`config.mk`:
```
export PLATFORM = asap7
export DESIGN_NAME = tdm_demux
export DESIGN_NICKNAME = d
export VERILOG_FILES = /design/src/rtl/tdm_demux_pkg.sv /design/src/rtl/tdm_sync_detect.sv /design/src/rtl/tdm_demux.sv
export SDC_FILE = /design/constraint.sdc
export NUM_CORES = 1
export LEC_CHECK = 0
export BUFFER_PORTS_ARGS = -buffer_cell BUFx2_ASAP7_75t_R
export CAP_MARGIN = 20
export CORE_MARGIN = 1
export CORE_UTILIZATION = 50
export CORNER = BC
export CTS_CLUSTER_DIAMETER = 30
export DETAILED_ROUTE_END_ITERATION = 10
export HOLD_SLACK_MARGIN = 2.0
export PLACE_DENSITY = 0.68
export SLEW_MARGIN = 20
export SYNTH_ARGS = -nofsm -noshare
export SYNTH_HDL_FRONTEND = slang
export SYNTH_HIERARCHICAL = 1
export SYNTH_MINIMUM_KEEP_SIZE = 0
export SYNTH_SLANG_ARGS = --single-unit
```
`constraint.sdc`:
```
# times in ps, capacitances in fF
create_clock -name clk -period 580 [get_ports clk]
set_input_delay 29 -clock clk [delete_from_list [all_inputs] [get_ports clk]]
set_output_delay 29 -clock clk [all_outputs]
set_load 3 [all_outputs]
```
`src/rtl/tdm_demux_pkg.sv`:
```
// Shared definitions for the TDM demultiplexer: FSM state encoding and default
// frame-sync constants.
package tdm_demux_pkg;

    typedef enum logic [1:0] {
        HUNT    = 2'd0,
        PAYLOAD = 2'd1,
        CHECK   = 2'd2
    } state_e;

    localparam int unsigned SYNC_LEN_DEF  = 8;
    localparam logic [7:0]  SYNC_WORD_DEF = 8'hA5;

endpackage : tdm_demux_pkg

```
`src/rtl/tdm_sync_detect.sv`:
```
// Sync-word detector: SYNC_LEN-bit serial window plus comparator.
// Ports:
//   clk, rst_n  clock / async active-low reset
//   shift_i     shift bit_i into the window this cycle
//   clear_i     zero the window (takes priority over shift_i)
//   bit_i       serial input bit
//   match_c_o   combinational: window including bit_i equals SYNC_WORD
module tdm_sync_detect
    import tdm_demux_pkg::*;
#(
    parameter int unsigned           SYNC_LEN  = SYNC_LEN_DEF,
    parameter logic [SYNC_LEN-1:0]   SYNC_WORD = SYNC_LEN'(SYNC_WORD_DEF)
) (
    input  logic clk,
    input  logic rst_n,
    input  logic shift_i,
    input  logic clear_i,
    input  logic bit_i,
    output logic match_c_o
);

    logic [SYNC_LEN-1:0] window_q;
    logic [SYNC_LEN-1:0] window_d;
    logic [SYNC_LEN-1:0] win_next;

    // Window as it will look once bit_i is shifted in; match is judged on this.
    assign win_next  = {window_q[SYNC_LEN-2:0], bit_i};
    assign match_c_o = shift_i && (win_next == SYNC_WORD);

    always_comb begin
        window_d = window_q;
        if (clear_i) begin
            window_d = '0;
        end else if (shift_i) begin
            window_d = win_next;
        end
    end

    always_ff @(posedge clk or negedge rst_n) begin
        if (!rst_n) begin
            window_q <= '0;
        end else begin
            window_q <= window_d;
        end
    end

endmodule : tdm_sync_detect

```
`src/rtl/tdm_demux.sv`:
```
// Serial TDM demultiplexer: hunts for the frame sync word, then distributes each
// frame's payload to N_CH parallel channel registers, with flywheel tolerance
// of up to MISS_MAX-1 consecutive sync errors.
// Ports:
//   clk, rst_n   clock / async active-low reset
//   din          serial data bit, MSB first, channel 0 first
//   din_valid    din is sampled only when 1
//   ch_data      latest payload, channel k at [k*CH_W +: CH_W]
//   frame_valid  one-cycle pulse when ch_data has just been updated
//   locked       frame alignment held
//   sync_err     one-cycle pulse per sync mismatch while locked
module tdm_demux
    import tdm_demux_pkg::*;
#(
    parameter int unsigned         N_CH      = 4,
    parameter int unsigned         CH_W      = 8,
    parameter int unsigned         SYNC_LEN  = SYNC_LEN_DEF,
    parameter logic [SYNC_LEN-1:0] SYNC_WORD = SYNC_LEN'(SYNC_WORD_DEF),
    parameter int unsigned         MISS_MAX  = 2
) (
    input  logic                 clk,
    input  logic                 rst_n,
    input  logic                 din,
    input  logic                 din_valid,
    output logic [N_CH*CH_W-1:0] ch_data,
    output logic                 frame_valid,
    output logic                 locked,
    output logic                 sync_err
);

    localparam int unsigned PAY_W  = N_CH * CH_W;
    localparam int unsigned CNT_W  = $clog2((PAY_W > SYNC_LEN) ? PAY_W : SYNC_LEN) + 1;
    localparam int unsigned MISS_W = $clog2(MISS_MAX + 1);

    state_e             state_q, state_d;
    logic [CNT_W-1:0]   bit_cnt_q, bit_cnt_d;
    logic [MISS_W-1:0]  miss_q, miss_d;
    logic [MISS_W-1:0]  miss_inc;
    logic [PAY_W-1:0]   payload_q, payload_d;
    logic [PAY_W-1:0]   pay_next;
    logic [PAY_W-1:0]   ch_next;
    logic [PAY_W-1:0]   ch_data_q, ch_data_d;
    logic               frame_valid_q, frame_valid_d;
    logic               locked_q, locked_d;
    logic               sync_err_q, sync_err_d;
    logic               win_shift, win_clear, sync_match;

    tdm_sync_detect #(
        .SYNC_LEN  (SYNC_LEN),
        .SYNC_WORD (SYNC_WORD)
    ) u_sync (
        .clk       (clk),
        .rst_n     (rst_n),
        .shift_i   (win_shift),
        .clear_i   (win_clear),
        .bit_i     (din),
        .match_c_o (sync_match)
    );

    assign pay_next = {payload_q[PAY_W-2:0], din};
    assign miss_inc = miss_q + MISS_W'(1);

    // Channel 0 arrives first, so it ends up in the top slice of the shift register.
    always_comb begin
        ch_next = '0;
        for (int k = 0; k < int'(N_CH); k++) begin
            ch_next[k*CH_W +: CH_W] = pay_next[(int'(N_CH) - 1 - k)*CH_W +: CH_W];
        end
    end

    // Next-state and output logic.
    always_comb begin
        state_d       = state_q;
        bit_cnt_d     = bit_cnt_q;
        miss_d        = miss_q;
        payload_d     = payload_q;
        ch_data_d     = ch_data_q;
        frame_valid_d = 1'b0;
        sync_err_d    = 1'b0;
        locked_d      = locked_q;
        win_shift     = 1'b0;
        win_clear     = 1'b0;

        unique case (state_q)
            HUNT: begin
                win_shift = din_valid;
                if (din_valid && sync_match) begin
                    state_d   = PAYLOAD;
                    bit_cnt_d = '0;
                end
            end
            PAYLOAD: begin
                if (din_valid) begin
                    payload_d = pay_next;
                    if (bit_cnt_q == CNT_W'(PAY_W - 1)) begin
                        ch_data_d     = ch_next;
                        frame_valid_d = 1'b1;
                        locked_d      = 1'b1;
                        state_d       = CHECK;
                        bit_cnt_d     = '0;
                    end else begin
                        bit_cnt_d = bit_cnt_q + CNT_W'(1);
                    end
                end
            end
            CHECK: begin
                win_shift = din_valid;
                if (din_valid) begin
                    if (bit_cnt_q == CNT_W'(SYNC_LEN - 1)) begin
                        bit_cnt_d = '0;
                        if (sync_match) begin
                            miss_d  = '0;
                            state_d = PAYLOAD;
                        end else begin
                            sync_err_d = 1'b1;
                            if (miss_inc == MISS_W'(MISS_MAX)) begin
                                locked_d  = 1'b0;
                                miss_d    = '0;
                                state_d   = HUNT;
                                win_clear = 1'b1;
                            end else begin
                                miss_d  = miss_inc;
                                state_d = PAYLOAD;
                            end
                        end
                    end else begin
                        bit_cnt_d = bit_cnt_q + CNT_W'(1);
                    end
                end
            end
            default: begin
                state_d   = HUNT;
                bit_cnt_d = '0;
                miss_d    = '0;
                locked_d  = 1'b0;
                win_clear = 1'b1;
            end
        endcase
    end

    always_ff @(posedge clk or negedge rst_n) begin
        if (!rst_n) begin
            state_q       <= HUNT;
            bit_cnt_q     <= '0;
            miss_q        <= '0;
            payload_q     <= '0;
            ch_data_q     <= '0;
            frame_valid_q <= 1'b0;
            locked_q      <= 1'b0;
            sync_err_q    <= 1'b0;
        end else begin
            state_q       <= state_d;
            bit_cnt_q     <= bit_cnt_d;
            miss_q        <= miss_d;
            payload_q     <= payload_d;
            ch_data_q     <= ch_data_d;
            frame_valid_q <= frame_valid_d;
            locked_q      <= locked_d;
            sync_err_q    <= sync_err_d;
        end
    end

    assign ch_data     = ch_data_q;
    assign frame_valid = frame_valid_q;
    assign locked      = locked_q;
    assign sync_err    = sync_err_q;

endmodule : tdm_demux

```
==> reports/results.ini, run 1 <==
[cts]
cts_buffers = 9
clock_latency_ps = 47
root_buffer = BUFx4
cts_tree = done
clock-sinks = 83
htreeDepth = 3
path_clk_slew_ps = 18
postCtsSetupBuffers = 0
clk_path_buf_depth = 2
ctsResizeCount = 0

[timing]
postLayoutSetupSlackWorst_ps = 242.0
finalSetupTns_ps = 0
worstMarginPinSlew_ps = 197.5
rsz0062_at_grt = no
timing.final.crit_share = 0.5827
hold_ws_ps = 4.498
hold_viol_final = 0
finalSetupViolations = 0
layout_min_cycle_time_ps = 338.0
fin_worst_skew_ps = 2.933
max_freq_mhz = 2959
relSlewSlack = 0.3830
drv_slew = 0

[routing]
drtAntennaViolNets = 0
drt_pre_antenna_iters = 3
drt-initial-drc-count = 80
wl_per_cell_um = 1.626
routed_wl_um = 914
num_vias = 3631
drc = 0
avgViaCountPerCell = 6.461

[critical_path]
cp-end-kind = flip-flop
rrSetupSlack_ps = 242
cp-startpoint = bit_cnt_q[0]
crit_fanout = 34
crit_required_ps = 611
crit_type = flip-flop to flip-flop
start_kind = flip-flop
arrival_ps = 369
r2r_start = bit_cnt_q[0]
max_stage_delay_ps = 94
critPathSlowestCell = AND4x1
path_cells = NOR3x1 -> AND4x1 -> NAND2x2 -> AOI21x1
path_delay_family = simple AND/OR/NAND/NOR gates
worst-path-buf-inv = 0

[placement]
placed_area_um2 = 65.36
place_inst = 545
place_hpwl_um = 632.4
io_buffer_count = 38
place_ws_ps = 252.3
gp_congestion = 0.4931

[pwr]
p_total_mw = 0.7132
vdd_drop_max_uv = 3655
leakagePower_nw = 36.89
power_density_nw_per_um2 = 10560

[cells_and_area]
design_area_um2 = 67.53
multiInputGateArea_um2 = 22.29
area_growth_pct = 16.06
fillers = 608
utilization = 0.5968
seqCellArea_um2 = 31.46
drive_gt1_frac = 0.2583
final-instance-count-excl-fill = 562
diodes = 0
fin_nets = 484

[logic_synthesis]
async_reset_ff_frac = 1.000
synth-xor-area-share = 0
synth-compound-area-share = 0.2127
synthFlopType = DFFASRHQNx1
synth-seq-area-share = 0.5407
synthSimpleGateAreaFrac = 0.1704
synth_adder_area_share = 0
netlist_area_um2 = 58.19
yosys.cell_types.count = 32
synth_comb_area_leader = compound AO/OA/AOI/OAI gates
synthCells = 367
synth_seq_cells = 83
synth.avg_cell_area_um2 = 0.1586
yosysWarnings = 33

[floorplan]
core_um2 = 113.2
die_h_um = 12.79
start_util = 0.5142
die_area_um2 = 163.5
ios = 39
rows = 39
fp.dieW_um = 12.79

[job]
drv_cap = 0

[global_route]
grt_max_degree = 64
grt_use_total = 0.07252
grt-ovfl-total = 0
grt_pass1_wl_mm = 1.572
grt_pass1_vias = 3409

[outcome]
status = completed

[min_path]
hold_class = input port to asynchronous set/reset pin

==> cell usage in the layout (no fill, tap or decap), drive strengths merged <==
master / n
AO31: 4
AND2: 37
AND4: 5
AO211: 1
OA21: 3
AO221: 1
TIEHI: 83
OR5: 1
OA31: 3
NOR3: 1
AOI211: 1
OR3: 5
OA221: 2
INV: 54
NOR2: 4
OA211: 9
AOI21: 64
DFFASRHQN: 83
AND3: 38
NAND2: 10
OR4: 4
AO21: 9
AND5: 2
OA22: 1
BUF: 59
==> power by group <==
group / total, mW / switching, mW / internal [mW] / leakage (nW)
clock network: 0.156 / 0.0687 / 0.0871 / 1.67
registers: 0.368 / 0.0681 / 0.300 / 10.4
logic: 0.189 / 0.0991 / 0.0903 / 24.9
total: 0.713 / 0.236 / 0.477 / 36.9
==> final cells by class <==
cell class | instances | share of cell area
Tie cell | 83 | 0.05376
Tap cell | 78 | 0.03368
Inverter | 54 | 0.03519
Multi-Input combinational cell | 205 | 0.3301
Clock buffer | 15 | 0.03001
Sequential cell | 83 | 0.4659
Timing Repair Buffer | 44 | 0.05138
==> repair_timing <==
action | in CTS | in global routing
hold buffers | 2 | 0
hold endpoints to repair | 29 | 0
setup endpoints to repair | 0 | 0
==> registers in the layout, indices dropped and copies added, names as in the netlist <==
| register | cells |
|---|---|
| ch_data | 32 |
| payload_q | 31 |
| u_sync/window_q | 7 |
| bit_cnt_q | 6 |
| miss_q | 2 |
| state_q | 2 |
| frame_valid | 1 |
| locked | 1 |
| sync_err | 1 |
==> worst paths after layout <==
path	cells past startpoint	endpoint
hold reg to reg	1	miss_q[1]
hold / removal	2	bit_cnt_q[4]
min in group clk	3	payload_q[0]
max in group asynchronous	3	payload_q[16]
setup reg to reg	4	ch_data[7]
setup / recovery	4	ch_data[7]
==> Yosys cell counts (2+ instances only) <==
library cell  instances  area share
OA221x2               2      0.0080
BUFx3                10       0.015
OR3x1                 4      0.0060
OA31x2                3       0.011
OR4x1                 3      0.0053
AOI21x1              64        0.13
BUFx2                11       0.014
AND3x1               38       0.057
BUFx6f                2      0.0050
AND2x2               37       0.056
AO21x1                9       0.014
OA211x2               9       0.018
AND4x1                5      0.0088
NAND2x1               9       0.014
AO31x2                4       0.016
OA21x2                3      0.0053
INVx1                53       0.040
TIEHIx1               2      0.0015
DFFASRHQNx1          83        0.54
NOR2x1                4      0.0060
==> per-layer routing <==
metal / up-vias / global-route usage / wire, um
M1: 1361 / - / -
M2: 2054 / 0.1662 / 344
M3: 183 / 0.1457 / 467
M4: 33 / 0.01846 / 75
M5: 0 / 0.02684 / 26
M6: 0 / 0 / 0
M7: - / 0 / 0
==> cell families (layout without fill, tap and decap cells) <==
| group | after synthesis | count (layout) |
|---|---|---|
| compound gates | 98 | 98 |
| buf+inv | 77 | 113 |
| flops | 83 | 83 |
| other cells | 2 | 83 |
| simple gates | 107 | 107 |
Power figures use the tool's default switching activity.
==> run 2: changes to the inputs <==
Settings changed: PLACE_DENSITY 0.68 to 0.7.
Clock period 580 ps to 300 ps, I/O delays scaled along.
==> reports/results.ini, run 2 (synthesis results as in run 1) <==
[cells_and_area]
drive_gt1_frac = 0.2673
seqCellArea_um2 = 31.46
area_growth_pct = 16.14
design_area_um2 = 67.58
fin_nets = 489
diodes = 0
largest_register_ffs = 32
multiInputGateArea_um2 = 22.29
final_cell_mix = DFFASRHQNx1 (83), TIEHIx1 (83), AOI21x1 (64), INVx1 (53), BUFx2 (42)
fillers = 577

[routing]
wl_per_cell_um = 1.621
drc = 0
top_layer = M5
routedLengthm2_um = 348
num_vias = 3594
dr_wl_m4_um = 72
avgViaCountPerCell = 6.327
drt_pre_antenna_iters = 3
drt-initial-drc-count = 165
drtAntennaViolNets = 0
routed_wl_um = 921
route.m3.wl_um = 470

[floorplan]
die_h_um = 12.79
die_area_um2 = 163.5
core_um2 = 113.2
rows = 39
start_util = 0.5142
ios = 39
fp.dieW_um = 12.79

[critical_path]
cp-end-kind = flip-flop
arrival_ps = 272
crit_type = flip-flop to flip-flop
start_kind = flip-flop
crit_fanout = 62
crit_required_ps = 335

[timing]
worstMarginPinSlew_ps = 129.5
timing.final.crit_share = 0.7909
rsz0062_at_grt = no
fin_worst_skew_ps = 3.099
finalSetupViolations = 0
postLayoutSetupSlackWorst_ps = 62.73
drv_slew = 0
finalSetupTns_ps = 0
relSlewSlack = 0.5952
hold_viol_final = 0
max_freq_mhz = 4215
layout_min_cycle_time_ps = 237.3

[cts]
clk_path_buf_depth = 2
root_buffer = BUFx4
postCtsSetupBuffers = 0
cts_tree = done
htreeDepth = 3
cts_buffers = 9
path_clk_slew_ps = 20
clock_latency_ps = 48
clock-sinks = 83

[pwr]
leakagePower_nw = 37.04
vdd_drop_max_uv = 8073
power_density_nw_per_um2 = 19850

[placement]
place_ws_ps = 73.65
placed_area_um2 = 65.60
io_buffer_count = 38
gp_congestion = 0.5236
place_hpwl_um = 639.7

[global_route]
grt_pass1_wl_mm = 1.535
grt_use_total = 0.07175
grt-ovfl-total = 0
grt_max_degree = 84
grt_pass1_vias = 3239

[job]
drv_cap = 0

[min_path]
hold_class = input port to flip-flop

[outcome]
status = completed

run 2: worst paths after layout:
check                                 from            to  slack [ps]  cells after the start
max in group asynchronous            rst_n   ch_data[18]         252                      4
worst min-delay path                   din   ch_data[24]           4                      4
worst max register to register  state_q[0]   ch_data[24]          63                      6
worst min register to register   miss_q[1]     miss_q[1]          37                      1
worst max-delay path            state_q[0]   ch_data[24]          63                      6
min in group asynchronous            rst_n  bit_cnt_q[1]           6                      4
run 2: final cells by class:
class / count / area share
clock buffers: 11 / 0.01877
clock inverters: 5 / 0.006257
inverters: 54 / 0.03517
multi-input cells: 205 / 0.3299
flip-flops and latches: 83 / 0.4656
well taps: 78 / 0.03366
tie cells: 83 / 0.05372
repair buffers: 49 / 0.05696
run 2: report_power, final:
part,internal (mW),switching [mW]
Clock,0.112,0.151
Combinational,0.174,0.195
Sequential,0.579,0.130
Total,0.865,0.476
run 2: timing repair:
item / CTS / global route
hold buffers: 4 / 0
resized for setup: 0 / 0
hold endpoints to repair: 86 / 0
run 2: routing by layer:
layer | track usage | vias to the layer above
M7 | 0 | -
M6 | 0 | 0
M5 | 0.02608 | 0
M4 | 0.01967 | 36
M3 | 0.1439 | 176
M2 | 0.1641 | 2010
M1 | - | 1372
run 2: through the flow:
step,total power [mW],utilization,hold WS [ps],instances
2_1_floorplan,1.025,-,-1.904,448
3_5_place_dp,1.092,0.5797,36.80,548
5_1_grt,1.386,0.5972,3.130,568
4_1_cts,1.348,0.5972,3.645,568
6_report,1.341,0.5972,4.066,568
3_3_place_gp,1.085,0.5797,36.33,548
run 2: critical path, stage by stage, from the launching register on:
cell and delay (ps):
DFFASRHQNx1 45, BUFx3 25, INVx1 22, AND3x1 29
BUFx3 44, AND3x1 29, AO21x1 12
